[src/rtl/kte_pkg.sv]
// Shared definitions for the keypad time-entry block: key codes, scanner
// states, BCD buffer slot indices and the keypad map.
package kte_pkg;

    localparam int unsigned KEY_W      = 4;
    localparam int unsigned PTR_W      = 3;
    localparam int unsigned LINE_W     = 4;
    localparam int unsigned NUM_SLOTS  = 6;
    localparam int unsigned DIGITS_HMS = 6;
    localparam int unsigned DIGITS_MS  = 4;

    localparam logic [KEY_W-1:0] KEY_A    = 4'd10;
    localparam logic [KEY_W-1:0] KEY_B    = 4'd11;
    localparam logic [KEY_W-1:0] KEY_C    = 4'd12;
    localparam logic [KEY_W-1:0] KEY_D    = 4'd13;
    localparam logic [KEY_W-1:0] KEY_STAR = 4'd14;
    localparam logic [KEY_W-1:0] KEY_HASH = 4'd15;
    localparam logic [KEY_W-1:0] KEY_MAX_DIGIT = 4'd9;

    typedef enum logic [2:0] {
        ST_IDLE,
        ST_SCAN,
        ST_DEBOUNCE,
        ST_HELD,
        ST_RELEASE
    } scan_state_e;

    localparam logic [PTR_W-1:0] SLOT_H1 = 3'd0;
    localparam logic [PTR_W-1:0] SLOT_H0 = 3'd1;
    localparam logic [PTR_W-1:0] SLOT_M1 = 3'd2;
    localparam logic [PTR_W-1:0] SLOT_M0 = 3'd3;
    localparam logic [PTR_W-1:0] SLOT_S1 = 3'd4;
    localparam logic [PTR_W-1:0] SLOT_S0 = 3'd5;

    // Lowest-index active-low row wins when several rows are pulled low.
    function automatic logic [1:0] lowest_row(input logic [LINE_W-1:0] r);
        logic [1:0] idx;
        if (!r[0])      idx = 2'd0;
        else if (!r[1]) idx = 2'd1;
        else if (!r[2]) idx = 2'd2;
        else            idx = 2'd3;
        return idx;
    endfunction

    function automatic logic [KEY_W-1:0] key_lookup(input logic [1:0] r, input logic [1:0] c);
        logic [KEY_W-1:0] code;
        case ({r, c})
            4'b00_00: code = 4'd1;
            4'b00_01: code = 4'd2;
            4'b00_10: code = 4'd3;
            4'b00_11: code = KEY_A;
            4'b01_00: code = 4'd4;
            4'b01_01: code = 4'd5;
            4'b01_10: code = 4'd6;
            4'b01_11: code = KEY_B;
            4'b10_00: code = 4'd7;
            4'b10_01: code = 4'd8;
            4'b10_10: code = 4'd9;
            4'b10_11: code = KEY_C;
            4'b11_00: code = KEY_STAR;
            4'b11_01: code = 4'd0;
            4'b11_10: code = KEY_HASH;
            default:  code = KEY_D;
        endcase
        return code;
    endfunction

endpackage

[src/rtl/keypad_scanner.sv]
// Column scanner with row synchroniser and slot-based press/release debounce;
// emits one event per accepted press.
module keypad_scanner
    import kte_pkg::*;
#(
    parameter int unsigned SCAN_DIV  = 100000,
    parameter int unsigned DEB_SLOTS = 5
) (
    input  logic              clk,
    input  logic              rst,
    input  logic              en,
    input  logic [LINE_W-1:0] row,
    output logic [LINE_W-1:0] col,
    output logic              key_valid,
    output logic [KEY_W-1:0]  key_code,
    output logic              key_hit_c,
    output logic [KEY_W-1:0]  key_hit_code_c
);

    localparam int unsigned DIV_W = (SCAN_DIV > 1) ? $clog2(SCAN_DIV) : 1;
    localparam int unsigned DEB_W = (DEB_SLOTS > 1) ? $clog2(DEB_SLOTS + 1) : 1;
    localparam logic [DIV_W-1:0] DIV_LAST = DIV_W'(SCAN_DIV - 1);
    localparam logic [DEB_W-1:0] DEB_LAST = DEB_W'(DEB_SLOTS - 1);

    scan_state_e       state_q, state_d;
    logic [LINE_W-1:0] row_m_q, row_s_q;
    logic [DIV_W-1:0]  div_q, div_d;
    logic [1:0]        col_idx_q, col_idx_d;
    logic [LINE_W-1:0] pat_q, pat_d;
    logic [DEB_W-1:0]  cnt_q, cnt_d;
    logic [KEY_W-1:0]  code_q, code_d;
    logic [LINE_W-1:0] col_q, col_d;
    logic              key_valid_q;
    logic [KEY_W-1:0]  key_code_q;
    logic              sample;

    always_ff @(posedge clk or posedge rst) begin
        if (rst) begin
            state_q     <= ST_IDLE;
            row_m_q     <= '1;
            row_s_q     <= '1;
            div_q       <= '0;
            col_idx_q   <= '0;
            pat_q       <= '1;
            cnt_q       <= '0;
            code_q      <= '0;
            col_q       <= '1;
            key_valid_q <= 1'b0;
            key_code_q  <= '0;
        end else begin
            state_q     <= state_d;
            row_m_q     <= row;
            row_s_q     <= row_m_q;
            div_q       <= div_d;
            col_idx_q   <= col_idx_d;
            pat_q       <= pat_d;
            cnt_q       <= cnt_d;
            code_q      <= code_d;
            col_q       <= col_d;
            key_valid_q <= key_hit_c;
            if (key_hit_c) key_code_q <= key_hit_code_c;
        end
    end

    // Row is only examined on the last cycle of each column slot.
    always_comb begin
        state_d   = state_q;
        col_idx_d = col_idx_q;
        pat_d     = pat_q;
        cnt_d     = cnt_q;
        code_d    = code_q;
        key_hit_c = 1'b0;
        sample    = (div_q == DIV_LAST);
        div_d     = sample ? '0 : div_q + DIV_W'(1);

        case (state_q)
            ST_IDLE: begin
                div_d = '0;
                if (en) begin
                    state_d   = ST_SCAN;
                    col_idx_d = 2'd0;
                end
            end
            ST_SCAN: begin
                if (sample) begin
                    if (row_s_q != '1) begin
                        pat_d  = row_s_q;
                        code_d = key_lookup(lowest_row(row_s_q), col_idx_q);
                        if (DEB_SLOTS <= 1) begin
                            state_d   = ST_HELD;
                            key_hit_c = 1'b1;
                            cnt_d     = '0;
                        end else begin
                            state_d = ST_DEBOUNCE;
                            cnt_d   = DEB_W'(1);
                        end
                    end else begin
                        col_idx_d = col_idx_q + 2'd1;
                    end
                end
            end
            ST_DEBOUNCE: begin
                if (sample) begin
                    if (row_s_q == pat_q) begin
                        if (cnt_q == DEB_LAST) begin
                            state_d   = ST_HELD;
                            key_hit_c = 1'b1;
                            cnt_d     = '0;
                        end else begin
                            cnt_d = cnt_q + DEB_W'(1);
                        end
                    end else begin
                        state_d   = ST_SCAN;
                        col_idx_d = col_idx_q + 2'd1;
                    end
                end
            end
            ST_HELD: begin
                if (sample) begin
                    if (row_s_q == '1) begin
                        if (cnt_q == DEB_LAST) begin
                            state_d = ST_RELEASE;
                            cnt_d   = '0;
                        end else begin
                            cnt_d = cnt_q + DEB_W'(1);
                        end
                    end else begin
                        cnt_d = '0;
                    end
                end
            end
            ST_RELEASE: begin
                state_d   = ST_SCAN;
                col_idx_d = col_idx_q + 2'd1;
                div_d     = '0;
            end
            default: state_d = ST_IDLE;
        endcase

        if (!en) begin
            state_d   = ST_IDLE;
            div_d     = '0;
            key_hit_c = 1'b0;
        end

        col_d          = (state_d == ST_IDLE) ? '1 : ~(LINE_W'(1) << col_idx_d);
        key_hit_code_c = code_d;
    end

    assign col       = col_q;
    assign key_valid = key_valid_q;
    assign key_code  = key_code_q;

endmodule

[src/rtl/keypad_time_entry.sv]
// Keypad time entry: scanner events drive a validated BCD hh:mm:ss / mm:ss
// buffer with clear (*) and backspace (#).
module keypad_time_entry
    import kte_pkg::*;
#(
    parameter int unsigned SCAN_DIV  = 100000,
    parameter int unsigned DEB_SLOTS = 5
) (
    input  logic              clk,
    input  logic              rst,
    input  logic              en,
    input  logic              mode,
    input  logic [LINE_W-1:0] row,
    output logic [LINE_W-1:0] col,
    output logic [KEY_W-1:0]  h1,
    output logic [KEY_W-1:0]  h0,
    output logic [KEY_W-1:0]  m1,
    output logic [KEY_W-1:0]  m0,
    output logic [KEY_W-1:0]  s1,
    output logic [KEY_W-1:0]  s0,
    output logic              key_valid,
    output logic [KEY_W-1:0]  key_code,
    output logic              key_err,
    output logic [PTR_W-1:0]  digit_ptr,
    output logic              done
);

    logic              hit;
    logic [KEY_W-1:0]  hit_code;
    logic [KEY_W-1:0]  dig_q [NUM_SLOTS];
    logic [KEY_W-1:0]  dig_d [NUM_SLOTS];
    logic [PTR_W-1:0]  ptr_q, ptr_d;
    logic              done_q, done_d;
    logic              err_q, err_d;
    logic              en_q, mode_q;
    logic              clr;
    logic              full;
    logic [PTR_W-1:0]  n_dig, base, slot, prev_slot;
    logic [KEY_W-1:0]  limit;

    keypad_scanner #(
        .SCAN_DIV  (SCAN_DIV),
        .DEB_SLOTS (DEB_SLOTS)
    ) u_scan (
        .clk            (clk),
        .rst            (rst),
        .en             (en),
        .row            (row),
        .col            (col),
        .key_valid      (key_valid),
        .key_code       (key_code),
        .key_hit_c      (hit),
        .key_hit_code_c (hit_code)
    );

    always_ff @(posedge clk or posedge rst) begin
        if (rst) begin
            for (int unsigned i = 0; i < NUM_SLOTS; i++) dig_q[i] <= '0;
            ptr_q  <= '0;
            done_q <= 1'b0;
            err_q  <= 1'b0;
            en_q   <= 1'b0;
            mode_q <= 1'b0;
        end else begin
            dig_q  <= dig_d;
            ptr_q  <= ptr_d;
            done_q <= done_d;
            err_q  <= err_d;
            en_q   <= en;
            mode_q <= mode;
        end
    end

    // mm:ss entry uses the upper four slots, so the write slot is offset by two.
    always_comb begin
        dig_d     = dig_q;
        ptr_d     = ptr_q;
        err_d     = 1'b0;
        clr       = (en && !en_q) || (mode != mode_q);
        n_dig     = mode ? PTR_W'(DIGITS_HMS) : PTR_W'(DIGITS_MS);
        base      = mode ? SLOT_H1 : SLOT_M1;
        slot      = base + ptr_q;
        prev_slot = slot - PTR_W'(1);
        full      = (ptr_q == n_dig);

        case (slot)
            SLOT_H1:          limit = 4'd2;
            SLOT_H0:          limit = (dig_q[SLOT_H1] == 4'd2) ? 4'd3 : 4'd9;
            SLOT_M1, SLOT_S1: limit = 4'd5;
            default:          limit = 4'd9;
        endcase

        if (clr) begin
            for (int unsigned i = 0; i < NUM_SLOTS; i++) dig_d[i] = '0;
            ptr_d = '0;
        end else if (hit) begin
            if (hit_code <= KEY_MAX_DIGIT) begin
                if (full || (hit_code > limit)) begin
                    err_d = 1'b1;
                end else begin
                    for (int unsigned i = 0; i < NUM_SLOTS; i++)
                        if (PTR_W'(i) == slot) dig_d[i] = hit_code;
                    ptr_d = ptr_q + PTR_W'(1);
                end
            end else if (hit_code == KEY_STAR) begin
                for (int unsigned i = 0; i < NUM_SLOTS; i++) dig_d[i] = '0;
                ptr_d = '0;
            end else if ((hit_code == KEY_HASH) && (ptr_q != '0)) begin
                for (int unsigned i = 0; i < NUM_SLOTS; i++)
                    if (PTR_W'(i) == prev_slot) dig_d[i] = '0;
                ptr_d = ptr_q - PTR_W'(1);
            end
        end

        done_d = (ptr_d == n_dig);
    end

    assign h1        = dig_q[SLOT_H1];
    assign h0        = dig_q[SLOT_H0];
    assign m1        = dig_q[SLOT_M1];
    assign m0        = dig_q[SLOT_M0];
    assign s1        = dig_q[SLOT_S1];
    assign s0        = dig_q[SLOT_S0];
    assign digit_ptr = ptr_q;
    assign done      = done_q;
    assign key_err   = err_q;

endmodule

[config.mk]
export PLATFORM = ihp-sg13g2
export DESIGN_NAME = keypad_time_entry
export DESIGN_NICKNAME = d
export VERILOG_FILES = /design/src/rtl/kte_pkg.sv /design/src/rtl/keypad_scanner.sv /design/src/rtl/keypad_time_entry.sv
export SDC_FILE = /design/constraint.sdc
export NUM_CORES = 1
export LEC_CHECK = 0
export BUFFER_PORTS_ARGS = -buffer_cell sg13g2_buf_2
export CAP_MARGIN = 20
export CORE_ASPECT_RATIO = 1.2
export CORE_MARGIN = 20
export CORE_UTILIZATION = 59
export DETAILED_ROUTE_END_ITERATION = 16
export PLACE_DENSITY = 0.92
export SETUP_SLACK_MARGIN = 0.02
export SLEW_MARGIN = 25
export SYNTH_ARGS = -nofsm -noshare
export SYNTH_HDL_FRONTEND = slang
export SYNTH_SLANG_ARGS = --single-unit
[constraint.sdc]
create_clock -name clk -period 2.4 [get_ports clk]
set_input_delay 0.12 -clock clk [delete_from_list [all_inputs] [get_ports clk]]
set_output_delay 0.12 -clock clk [all_outputs]
set_load 0.005 [all_outputs]
[ihp-sg13g2_excerpts/config.mk]
# From ihp-sg13g2/config.mk (excerpt)
# A value set with ?= is a default, which the design's own settings replace.
export DONT_USE_CELLS += \
sg13g2_lgcp_1 \
sg13g2_sighold \
sg13g2_slgcp_1 \
sg13g2_dfrbp_2
export IO_PLACER_V ?= Metal2
export IO_PLACER_H ?= Metal3
export CORE_MARGIN ?= 17.5
export PLACE_DENSITY ?= 0.65
export MIN_ROUTING_LAYER    ?= Metal2
export MAX_ROUTING_LAYER    ?= Metal5
[ihp-sg13g2_excerpts/tech.lef]
# From ihp-sg13g2/lef/sg13g2_tech.lef (excerpt)
LAYER Metal1
  TYPE ROUTING ;
  DIRECTION HORIZONTAL ;
  PITCH 0.42 ;
  WIDTH 0.16 ;
END Metal1
LAYER Metal2
  TYPE ROUTING ;
  DIRECTION VERTICAL ;
  PITCH 0.48 ;
  WIDTH 0.20 ;
END Metal2
LAYER Metal3
  TYPE ROUTING ;
  DIRECTION HORIZONTAL ;
  PITCH 0.42 ;
  WIDTH 0.20 ;
END Metal3
LAYER Metal4
  TYPE ROUTING ;
  DIRECTION VERTICAL ;
  PITCH 0.48 ;
  WIDTH 0.20 ;
END Metal4
LAYER Metal5
  TYPE ROUTING ;
  DIRECTION HORIZONTAL ;
  PITCH 0.42 ;
  WIDTH 0.20 ;
END Metal5
# From ihp-sg13g2/lef/sg13g2_stdcell.lef (excerpt)
SITE CoreSite
  CLASS CORE ;
  SIZE 0.48 BY 3.78 ;
END CoreSite
[ihp-sg13g2_excerpts/setRC.tcl]
# From ihp-sg13g2/setRC.tcl (excerpt)
# Resistance in kohm and capacitance in pF, per um of wire. Final timing uses extracted values instead.
set_layer_rc -layer Metal2 -resistance 2.53519E-03 -capacitance 1.69121E-04
set_layer_rc -layer Metal3 -resistance 1.54329E-03 -capacitance 1.82832E-04
set_layer_rc -layer Metal4 -resistance 6.31424E-04 -capacitance 1.66454E-04
set_layer_rc -layer Metal5 -resistance 6.84051E-04 -capacitance 8.57431E-05
set_wire_rc -signal -resistance 2.07259E-03 -capacitance 1.73072E-04
set_wire_rc -clock -resistance 2.48603E-03 -capacitance 1.44812E-04
[ihp-sg13g2_excerpts/cells.lib]
/* Parts of the Liberty data used for synthesis and timing (excerpt, values as in the source).
   Cells: for some kinds of gate, the type with the most instances after synthesis of the first run.
   It also covers part of the worst setup path after layout of the first run. Delay tables are given
   for some arcs of that path. Further tables are examples, with their first few index points only.
   Everything else is left out. */
/* ihp-sg13g2/lib/sg13g2_stdcell_typ_1p20V_25C.lib */
library (sg13g2_stdcell_typ_1p20V_25C) {
  delay_model : table_lookup;
  capacitive_load_unit (1,pf);
  leakage_power_unit : "1pW";
  time_unit : "1ns";
  voltage_unit : "1V";
  nom_temperature : 25;
  nom_voltage : 1.2;
  operating_conditions (sg13g2_stdcell_typ_1p20V_25C) {
    process : 1;
    temperature : 25;
    voltage : 1.2;
  }
  lu_table_template (TIMING_DELAY_7x7ds1) {
    variable_1 : input_net_transition;
    variable_2 : total_output_net_capacitance;
  }
  power_lut_template (passive_POWER_7x1ds1) {
    variable_1 : input_transition_time;
  }
  cell (sg13g2_and2_2) {
    area : 10.8864;
    pin (X) {
      direction : "output";
      function : "(A*B)";
      timing () {
        related_pin : "B";
        timing_sense : positive_unate;
        timing_type : combinational;
        cell_rise (TIMING_DELAY_7x7ds1) {
          index_1 ("0.0186, 0.0966, 0.174, 0.3294, 0.6408, 1.263, 2.5074");
          index_2 ("0.001, 0.0468, 0.078, 0.1296, 0.216, 0.36, 0.6");
          values ( \
            "0.0863817, 0.164218, 0.208246, 0.280281, 0.400073, 0.599395, 0.931629", \
            "0.119986, 0.198528, 0.24261, 0.314469, 0.434329, 0.633674, 0.965843", \
            "0.144608, 0.224905, 0.269037, 0.341002, 0.460875, 0.660283, 0.993076", \
            "0.181627, 0.265615, 0.309697, 0.381248, 0.500942, 0.700111, 1.03208", \
            "0.235511, 0.327055, 0.370792, 0.442369, 0.561368, 0.760781, 1.09274", \
            "0.307934, 0.414085, 0.460001, 0.531162, 0.650285, 0.849322, 1.18049", \
            "0.403586, 0.532255, 0.582371, 0.656539, 0.775702, 0.97391, 1.30546" \
          );
        }
      }
    }
    pin (A) {
      direction : "input";
      capacitance : 0.00253864;
    }
    pin (B) {
      direction : "input";
      capacitance : 0.00255322;
    }
  }
  cell (sg13g2_dfrbpq_1) {
    area : 48.9888;
    cell_leakage_power : 510.516;
    pin (Q) {
      direction : "output";
      function : "IQ";
      timing () {
        related_pin : "CLK";
        timing_sense : non_unate;
        timing_type : rising_edge;
        cell_rise (TIMING_DELAY_7x7ds1) {
          index_1 ("0.0186, 0.0966, 0.174, 0.3294, 0.6408, 1.263, 2.5074");
          index_2 ("0.001, 0.0234, 0.039, 0.0648, 0.108, 0.18, 0.3");
          values ( \
            "0.156312, 0.221556, 0.264872, 0.336742, 0.456284, 0.655461, 0.98727", \
            "0.193883, 0.259702, 0.303134, 0.374646, 0.494267, 0.693571, 1.02603", \
            "0.219552, 0.28525, 0.328671, 0.400172, 0.519756, 0.718981, 1.05283", \
            "0.258003, 0.323679, 0.367198, 0.438686, 0.558207, 0.75734, 1.0894", \
            "0.313349, 0.378983, 0.422406, 0.494019, 0.613563, 0.812697, 1.14462", \
            "0.389671, 0.455303, 0.498808, 0.570266, 0.689911, 0.889149, 1.22102", \
            "0.492522, 0.55849, 0.601935, 0.673454, 0.793027, 0.992345, 1.32417" \
          );
        }
      }
    }
    pin (CLK) {
      direction : "input";
      capacitance : 0.00276968;
      internal_power () {
        rise_power (passive_POWER_7x1ds1) {
          index_1 ("0.0186, 0.0966");
          values ( \
            "0.0110468, 0.0106605" \
          );
        }
      }
    }
    pin (D) {
      direction : "input";
      capacitance : 0.00141962;
    }
    pin (RESET_B) {
      direction : "input";
      capacitance : 0.00508666;
    }
    ff (IQ,IQN) {
      clear : "RESET_B'";
      clocked_on : "CLK";
      next_state : "D";
    }
  }
  cell (sg13g2_mux2_1) {
    area : 18.144;
    cell_leakage_power : 246.339;
    pin (X) {
      direction : "output";
      function : "(!S*A0)+(S*A1)";
    }
    pin (A0) {
      direction : "input";
      capacitance : 0.00278055;
    }
    pin (A1) {
      direction : "input";
      capacitance : 0.00288461;
    }
    pin (S) {
      direction : "input";
      capacitance : 0.00505031;
    }
  }
  cell (sg13g2_nand2_1) {
    area : 7.2576;
    cell_leakage_power : 81.2456;
    pin (Y) {
      direction : "output";
      function : "!(A*B)";
    }
    pin (A) {
      direction : "input";
      capacitance : 0.00288593;
    }
    pin (B) {
      direction : "input";
      capacitance : 0.00297812;
    }
  }
  cell (sg13g2_nor2_1) {
    area : 7.2576;
    cell_leakage_power : 82.9235;
    pin (Y) {
      direction : "output";
      function : "!(A+B)";
    }
    pin (A) {
      direction : "input";
      capacitance : 0.00304068;
    }
    pin (B) {
      direction : "input";
      capacitance : 0.00291906;
    }
  }
}
==> Cells and area after synthesis of the first run, for the excerpt's cell types <==
{ "synth_cells_by_type": {"columns": ["cell_type", "n", "area_um2"], "rows": [
  ["dfrbpq_1", 81, 3968.1],
  ["nor2_1", 53, 384.7],
  ["nand2_1", 40, 290.3],
  ["mux2_1", 31, 562.5],
  ["and2_2", 1, 10.9],
  ["other types (35)", 285, 2924.6],
  ["total", 491, 8141.0]
]} }

==> Worst setup path after layout of the first run, arc by arc <==
Extracted parasitics: loads include the wires, and delays are computed at the effective capacitance, not at the whole load.
{ "layout_launch": {"path_kind": "register to register", "launch_clock_arrival_ns": 0.3359} }
{ "layout_path_arcs": {"columns": ["cell_type", "arc", "edges", "input_wire_delay_ns", "in_slew_ns", "load_cap_pF", "arc_delay_ns", "t_out_ns"], "rows": [
  ["dfrbpq_1", "CLK->Q", "rise->rise", 0.0000, 0.0342, 0.0240, 0.2307, 0.5666],
  ["and4_2", "A->X", "rise->rise", 0.0002, 0.1032, 0.0148, 0.2067, 0.7735],
  ["and2_2", "B->X", "rise->rise", 0.0001, 0.0633, 0.0323, 0.1587, 0.9323],
  ["and4_1", "B->X", "rise->rise", 0.0005, 0.0815, 0.0439, 0.2937, 1.2265],
  ["mux2_2", "S->X", "rise->rise", 0.0005, 0.1917, 0.0274, 0.2033, 1.4304],
  ["inv_4", "A->Y", "rise->fall", 0.0002, 0.0744, 0.0070, 0.0325, 1.4631],
  ["o21ai_1", "A1->Y", "fall->rise", 0.0001, 0.0208, 0.0232, 0.2228, 1.6860],
  ["o21ai_1", "A1->Y", "rise->fall", 0.0003, 0.2535, 0.0083, 0.1433, 1.8295],
  ["a22oi_1", "A2->Y", "fall->rise", 0.0001, 0.0912, 0.0274, 0.2461, 2.0757],
  ["o21ai_1", "B1->Y", "rise->fall", 0.0005, 0.2565, 0.0253, 0.2355, 2.3117],
  ["mux2_1", "S->X", "fall->rise", 0.0003, 0.1900, 0.0067, 0.1901, 2.5021]
]} }
{ "layout_path_end": {"arrival_ns": 2.5022, "required_time_ns": 2.6181, "path_slack_ns": 0.1159} }

==> results of run 1 <==
## report_power, final
group / internal, uW / switching (uW) / total [uW]
Combinational: 55.2 / 73.5 / 129
Clock: 522 / 382 / 904
Sequential: 1830 / 5.08 / 1830
## metrics by stage
step	hold slack, ps	instances	utilization (%)	worst slack, ps	power [uW]
after floorplan	152.2	491	-	456.2	1950
after global placement	183.8	534	63.11	294.0	1964
after detailed placement	184.2	534	63.11	168.7	1969
after CTS	43.10	571	67.26	148.7	2877
after global routing	40.26	573	67.48	0.6724	2948
final	60.16	573	67.48	115.9	2866
## worst max-delay path: stages (launching register included)
cell             delay (ps)
sg13g2_dfrbpq_1         230
sg13g2_and4_2           210
sg13g2_and2_2           160
sg13g2_and4_1           290
sg13g2_mux2_2           200
sg13g2_inv_4             30
sg13g2_o21ai_1          220
sg13g2_o21ai_1          140
sg13g2_a22oi_1          250
sg13g2_o21ai_1          240
sg13g2_mux2_1           190
## layer usage
| layer | wire length [um] | GRT usage (%) | vias to the layer above |
|---|---|---|---|
| Metal1 | - | - | 1883 |
| Metal2 | 8343 | 23.64 | 1781 |
| Metal3 | 5699 | 11.03 | 207 |
| Metal4 | 1057 | 0.4470 | 2 |
| Metal5 | 1 | 0 | - |
## logic make-up after synthesis
logic type	count (synthesis)	synth area share [%]
DFF	81	48.74
muxes	34	7.645
and+or+nand+nor	213	23.58
xor gates and xnor gates	24	4.279
buffers and inverters	64	6.463
AOI/OAI and AO/OA	75	9.291
## cells in the mapped netlist (2+ instances only)
cell type and instances:
sg13g2_dfrbpq_1 81, sg13g2_nor2_1 53, sg13g2_nand2_1 40, sg13g2_mux2_1 31
sg13g2_o21ai_1 30, sg13g2_inv_1 29, sg13g2_a21oi_1 25, sg13g2_and2_1 23
sg13g2_buf_1 20, sg13g2_xor2_1 14, sg13g2_nor2b_1 13, sg13g2_nor3_1 13
sg13g2_nand3_1 12, sg13g2_xnor2_1 10, sg13g2_nand2b_1 9, sg13g2_nand4_1 9
sg13g2_nor4_1 8, sg13g2_a221oi_1 7, sg13g2_a21o_1 6, sg13g2_a22oi_1 6
sg13g2_and3_1 6, sg13g2_or2_1 6, sg13g2_buf_8 5, sg13g2_or4_1 5
sg13g2_and4_1 4, sg13g2_buf_2 4, sg13g2_buf_4 3, sg13g2_mux2_2 3
sg13g2_nand3b_1 3, sg13g2_inv_2 2, sg13g2_or3_1 2
## repair_timing
action / 4_1_cts / 5_1_grt
hold buffers: 5 / 0
hold endpoints to repair: 5 / 0
setup buffers: 0 / 2
setup endpoints to repair: 0 / 8
## worst paths after layout
| check | start | to | slack [ps] | depth (start not counted) |
|---|---|---|---|---|
| min in group asynchronous | rst | u_scan.div_q[16]$_DFF_PP0_ | 120 | 2 |
| max reg2reg | u_scan.div_q[0]$_DFF_PP0_ | m1[1]$_DFFE_PP0P_ | 120 | 10 |
| min reg2reg | u_scan.row_m_q[3]$_DFF_PP1_ | u_scan.row_s_q[3]$_DFF_PP1_ | 200 | 0 |
| max in group asynchronous | rst | digit_ptr[0]$_DFF_PP0_ | 1600 | 5 |
| max | u_scan.div_q[0]$_DFF_PP0_ | m1[1]$_DFFE_PP0P_ | 120 | 10 |
| min | en | en_q$_DFF_PP0_ | 60 | 2 |
## area by class of cell
cell class	count	area [um2]
clock inverters	15	81.65
inverters	32	183.3
multi-input cells	346	3647
repair buffers	82	738.5
fillers	613	4342
clock buffers	17	391.9
flip-flops and latches	81	3968
## state kept, by name, summed over array words and instances, names as in the netlist
register	count
digit_ptr	3
done	1
en_q	1
h0	4
h1	4
key_err	1
m0	4
m1	4
mode_q	1
s0	4
s1	4
u_scan.cnt_q	3
u_scan.code_q	4
u_scan.col	4
u_scan.col_idx_q	2
u_scan.div_q	17
u_scan.key_code	4
u_scan.key_valid	1
u_scan.pat_q	4
u_scan.row_m_q	4
u_scan.row_s_q	4
u_scan.state_q	3
==> run summary, run 1 <==
Once placement finished, the instance area stood at 0.008426 mm2. The total number of yosys warnings was 1; the relative slew slack was 85.06%. STA classifies the critical path startpoint as a flop. The post-synthesis area per instance was 16.58 um2; the overall via count from detail_route was 3,873. When the netlist entered floorplanning its net count stood at 499.

At the end of routability-driven placement, the weighted congestion stood at 0.5047. The tools report the placeable core region as 0.01335 mm2. During placement, the flow inserted port buffers numbering 45. The number of clock buffers added by TritonCTS is 17. For this run, the post-layout net count is 568. The later pin in the worst-skew pair is clocked with a latency of 340 ps. Setup repair after global routing left no endpoint under its margin. The initial cell density of the core came out at 60.97%. The detail route stage leaves a number of antenna-violating nets equal to 0.

STA classifies the critical path endpoint as a flop. The tools report the number of antenna violations at the first check in global routing as 0. TritonCTS built the clock tree. The worst setup path is of the flop to flop kind. After synthesis, flip-flops and latches occupy 48.74% of the total area. The wire length per cell is 26.36 um, and the starting DRC count in detailed routing is 291. The overall die height was 168.7 um. Clock-pin slew was measured on the worst setup and hold paths at 40 ps. After detailed routing, the total wire length is 15.10 mm. For this design the ratio of total power to cell area is 318.0 mW/mm2.

Setup violations remaining at the end of the flow were counted as 0. After layout, the worst path uses 95.17% of the clock period. The first global-routing pass estimated 23.64 mm of wire.

The run gives 8.370% as the aggregate global-route resource usage. The slew at the pin closest to its max-slew limit works out to 374.6 ps. The cell taking the most area after synthesis is sg13g2_dfrbpq_1. The number of endpoints with negative hold slack in the final report is 0. Count of pins over their slew limit: 0. The most frequent standard cell in the layout excluding fill and tap cells is sg13g2_dfrbpq_1.

The H-tree generated during clock tree synthesis spans 4 levels. Clock tree synthesis selected as its root buffer the cell sg13g2_buf_4. For the count of max-cap constraint violations, the log shows 0. Of the cells placed in the final design, the portion with a size suffix greater than 1 is 13.79%. The die width works out to 147.2 um. The top cell types in the final layout, fill and taps aside, are 81 x sg13g2_dfrbpq_1, 53 x sg13g2_nor2_1, 46 x sg13g2_buf_2.

The synthesized flop and latch total was 81. The cell count after synthesis was 491. By area the synthesized netlist is led by sg13g2_dfrbpq_1 49%, sg13g2_mux2_1 6.9%, sg13g2_nor2_1 4.7%. The clock arrives with 10.12 ps of skew. The tools report the arrival time at the worst endpoint as 2500 ps.

The area share of the leading cell type in the synthesized netlist was 48.74%. The flow ran to the end, but the final reports show violations. The worst-case IR drop observed on VDD is 0.003544 V. The total overflow left after global routing is 0.

The total non-filler cell area in the finished layout is 0.009010 mm2, and the maximum operating frequency is 437.8 MHz. The first detailed-routing pass ran for 5 iterations. For this run, design rule violations remaining after detail routing come to 0. Adding up every negative setup slack in the final design gives 0 ps.

The count of boundary I/O pins is 46. For the number of distinct library cells after synthesis, the log shows 40. Once the clock tree was built, the resizer swapped 0 gates to a different size. The die covers 0.02483 mm2. The tools report the HPWL after detailed placement as 11.22 mm.

For the clock net sink count, the log shows 81. Using the TritonRoute via totals, the vias-per-cell ratio works out to 6.759. The critical path required time came out at 2620 ps. For the number of global-route vias before repair, the log shows 3,599.

The class of the most critical hold timing path is primary input to flop. Counting I/O delays and the setup requirement, the final critical path takes 2284 ps. Row generation in the floorplan step produced 33 rows. The mapped netlist covers 0.008141 mm2.

The max-fanout violation count was 1. For this design the static power due to leakage is 0.3283 uW. The highest net fanout along the worst path was 8; the pin count of the biggest net entering global routing was 17. Among all flip-flop cells after synthesis, the most frequent one is sg13g2_dfrbpq_1.

The checks that failed: fanout limit. The area growth from synthesis to layout was 10.68%. The number of antenna diodes in the final layout is 0.

For the maximum buffer depth of the clock tree, the log shows 2. Across the placement rows, the number of tap cells is 0.
Note: power is estimated with default switching activity, not from simulation.
==> run 2, diff against run 1 <==
--- a/config.mk
+++ b/config.mk
@@ -8,7 +8,7 @@
 export BUFFER_PORTS_ARGS = -buffer_cell sg13g2_buf_2
 export CAP_MARGIN = 20
 export CORE_ASPECT_RATIO = 1.2
-export CORE_MARGIN = 20
+export CORE_MARGIN = 18
 export CORE_UTILIZATION = 59
 export DETAILED_ROUTE_END_ITERATION = 16
 export PLACE_DENSITY = 0.92
==> run 2 against run 1 <==
Sequential cell count did not move. Largest power group unchanged. Critical path type unchanged. The flow still finishes with violations (fanout limit). Cell area rose by 0.12%. Combinational power barely moved. Hold slack got worse by 2.3 ps. Utilization rose by 0.39 points.
==> run summary, run 2 (synthesis gave the netlist of run 1 again) <==
The number of endpoints with negative hold slack in the final report came out at 0. Using the TritonRoute via totals, the vias-per-cell ratio works out to 6.606. The starting DRC count in detailed routing is 389, and the maximum operating frequency is 447.5 MHz.

In this run the worst setup path terminates at s1[2]$_DFFE_PP0P_. From left edge to right edge, the die measures 143.2 um. Detailed placement finished with a half-perimeter wire length of 10.91 mm. The finished cells cover 0.009021 mm2. The total stage count of the critical path works out to 10. The share of total power dissipated in the clock network is 31.4%.

Entering global routing, the biggest net connects 17 pins. The wire length per cell came out at 24.73 um. The clock drives 81 sinks. The run gives 0 as the diode insertion count for antenna repair. Of the total power, the share spent switching nets is 15.80%. The cell area after placement was 0.008439 mm2; the well-tap cell count was 0. The post-route clock skew is 10.03 ps. Setup repair after global routing left no endpoint under its margin. More flip-flops sit in one register than any other, and that register is u_scan.div_q.

The run gives 0 as the count of max-cap constraint violations. The longest clock path from root to sink contains 2 buffers. Power spread over the standard cell area amounts to 316.5 mW/mm2. The global-route wire length before repair is 23.02 mm.

The register-to-register setup slack is 170 ps. The critical path required time is 2610 ps. The tools report the endpoint kind of the worst setup timing path as a flop. The checks that failed: fanout limit.

The tools report the count of instances resized after the clock tree is built as 0. The worst-case IR drop observed on VDD is 0.004630 V. The final setup violation count was 0; the post-layout minimum cycle time was 2235 ps. The run gives 0.5204 as the weighted congestion reported at the end of routability-driven placement. From synthesis to final layout, the design area changed by 10.81%. The final critical path takes up 93.11% of the cycle. The count of TritonRoute iterations in the first routing pass came out at 4.

Most frequent standard cell in the layout excluding fill and tap cells: sg13g2_dfrbpq_1. The core region is 0.01329 mm2. The register with the most flip-flops in the layout has 17 of them. In this design, the critical path's most frequently occurring cell is sg13g2_mux2_1. Pin placement for this block handled 46 I/O pins. The cell type of the slowest stage on the worst timing path is sg13g2_and4_1. The floorplan die area is 0.02359 mm2, and the slew at the pin closest to its max-slew limit is 433.8 ps. The DRC violations left came out at 0. TritonCTS built the clock tree. Counting cells, the worst reg-to-reg path comes to 10.

Combinational logic burns 4.4% of the power. Summed over all layers, the global routing overflow is 0. The worst setup path is launched from a flop.

The later pin in the worst-skew pair is clocked with a latency of 340 ps. The run gives 4 as the H-tree level count. Traced cell by cell, the critical path runs through and4_2, and2_2, and4_1, buf_1, mux2_1, nor2_1, and2_1, a21oi_1, o21ai_1, mux2_1.

The final antenna-violating net count is 0, and the relative slew slack is 82.70%. The class of the most critical hold timing path is primary input to flop. After the last flow step, the layout net total stands at 571. Total CTS buffers: 17. The run gives 14.24 mm as the final wirelength. The final total negative setup slack is 0 ps, and the max-fanout violation count is 1. The startpoint identified for the worst register-to-register timing path is u_scan.div_q[0]$_DFF_PP0_. The first element of the critical path is u_scan.div_q[0]$_DFF_PP0_.

After floorplanning, the core was divided into 33 placement rows. The net switching power is 451.1 uW. The library cells used most frequently in the layout, excluding fill and tap cells, are 81 x sg13g2_dfrbpq_1, 53 x sg13g2_nor2_1, 48 x sg13g2_buf_2. Summed over all cells, the static leakage comes to 0.3188 uW. The layout cell share with drive strength beyond 1 came out at 13.72%. Final hold slack: 57.90 ps. The total buffers and inverters traversed by the critical path came out at 1.

Critical path class: flop to flop. The initial utilization of the core area, before any placement, comes to 61.25%. For this run, the total global-route usage over all layers was measured as 8.534%. Summing over every cut layer, the via total after detailed routing is 3,805.

In this run the vertical extent of the chip is 164.7 um. Data arrives at the worst endpoint at 2450 ps. After clock tree synthesis, the clock-pin slew on the worst setup and hold paths is 30 ps. The internal power was 2403 uW; the number of port buffers was 45.

The run gives 0 as the count of pins over their slew limit. The flow ran to the end, but the final reports show violations. The cell sitting at the root of the clock tree is a sg13g2_buf_4. The worst register-to-register path ends at s1[2]$_DFFE_PP0P_. The kind of cell adding the most delay to the critical path is simple AND/OR/NAND/NOR gates. The power share of the sequential group is 64.2%, and the number of global-route vias before repair is 3,736.

Delay contributed by the slowest stage of the critical path: 250 ps. Of all nets on the critical path, the largest fanout is 8. Number of antenna violations at the first check in global routing: 0.
[run 2: metrics by stage]
stage	utilization [%]	worst slack, ps	cells	power, uW
finish	67.87	165.4	576	2855
global route	67.87	8.489	576	2940
CTS	67.66	151.1	573	2866
detailed placement	63.49	159.6	536	1968
global placement	63.49	246.1	536	1964
floorplan	-	456.2	491	1950
[run 2: worst reg2reg max path: stages (launching register included)]
cell             delay [ps]
sg13g2_dfrbpq_1         220
sg13g2_and4_2           200
sg13g2_and2_2           160
sg13g2_and4_1           250
sg13g2_buf_1            210
sg13g2_mux2_1           220
sg13g2_nor2_1           120
sg13g2_and2_1           190
sg13g2_a21oi_1           90
sg13g2_o21ai_1          240
sg13g2_mux2_1           220
[run 2: routing by layer]
metal | global-route usage (%) | part of all wire [%] | wire length, um
Metal5 | 0 | 0.063 | 9
Metal2 | 23.20 | 54 | 7695
Metal4 | 0.9823 | 8.2 | 1161
Metal3 | 11.38 | 38 | 5376
[run 2: worst min-delay path by stage]
stage                                           start                           to  slack [ps]  cells after the start
final                                              en               en_q$_DFF_PP0_          60                      2
after floorplan                                    en               en_q$_DFF_PP0_         150                      0
after CTS                                          en               en_q$_DFF_PP0_          50                      2
after global routing                               en               en_q$_DFF_PP0_          50                      2
after global placement    u_scan.row_m_q[3]$_DFF_PP1_  u_scan.row_s_q[3]$_DFF_PP1_         180                      0
after detailed placement  u_scan.row_m_q[0]$_DFF_PP1_  u_scan.row_s_q[0]$_DFF_PP1_         180                      0
[run 2: power groups by stage]
stage	Combinational [uW]	Clock (uW)	Sequential, uW
floorplan	95.6	0	1850
global placement	112	0	1850
detailed placement	115	0	1850
CTS	121	912	1830
global route	138	970	1830
finish	126	896	1830
[run 2: what timing repair did]
item	CTS	global route
hold endpoints to repair	5	0
hold buffers	5	0
setup endpoints to repair	0	11
setup buffers	0	3
[run 2: area by class of cell]
cell class | count | area (um2)
clock inverters | 15 | 81.65
fillers | 632 | 4271
multi-input cells | 346 | 3647
clock buffers | 17 | 391.9
inverters | 32 | 183.3
flip-flops and latches | 81 | 3968
repair buffers | 85 | 749.3
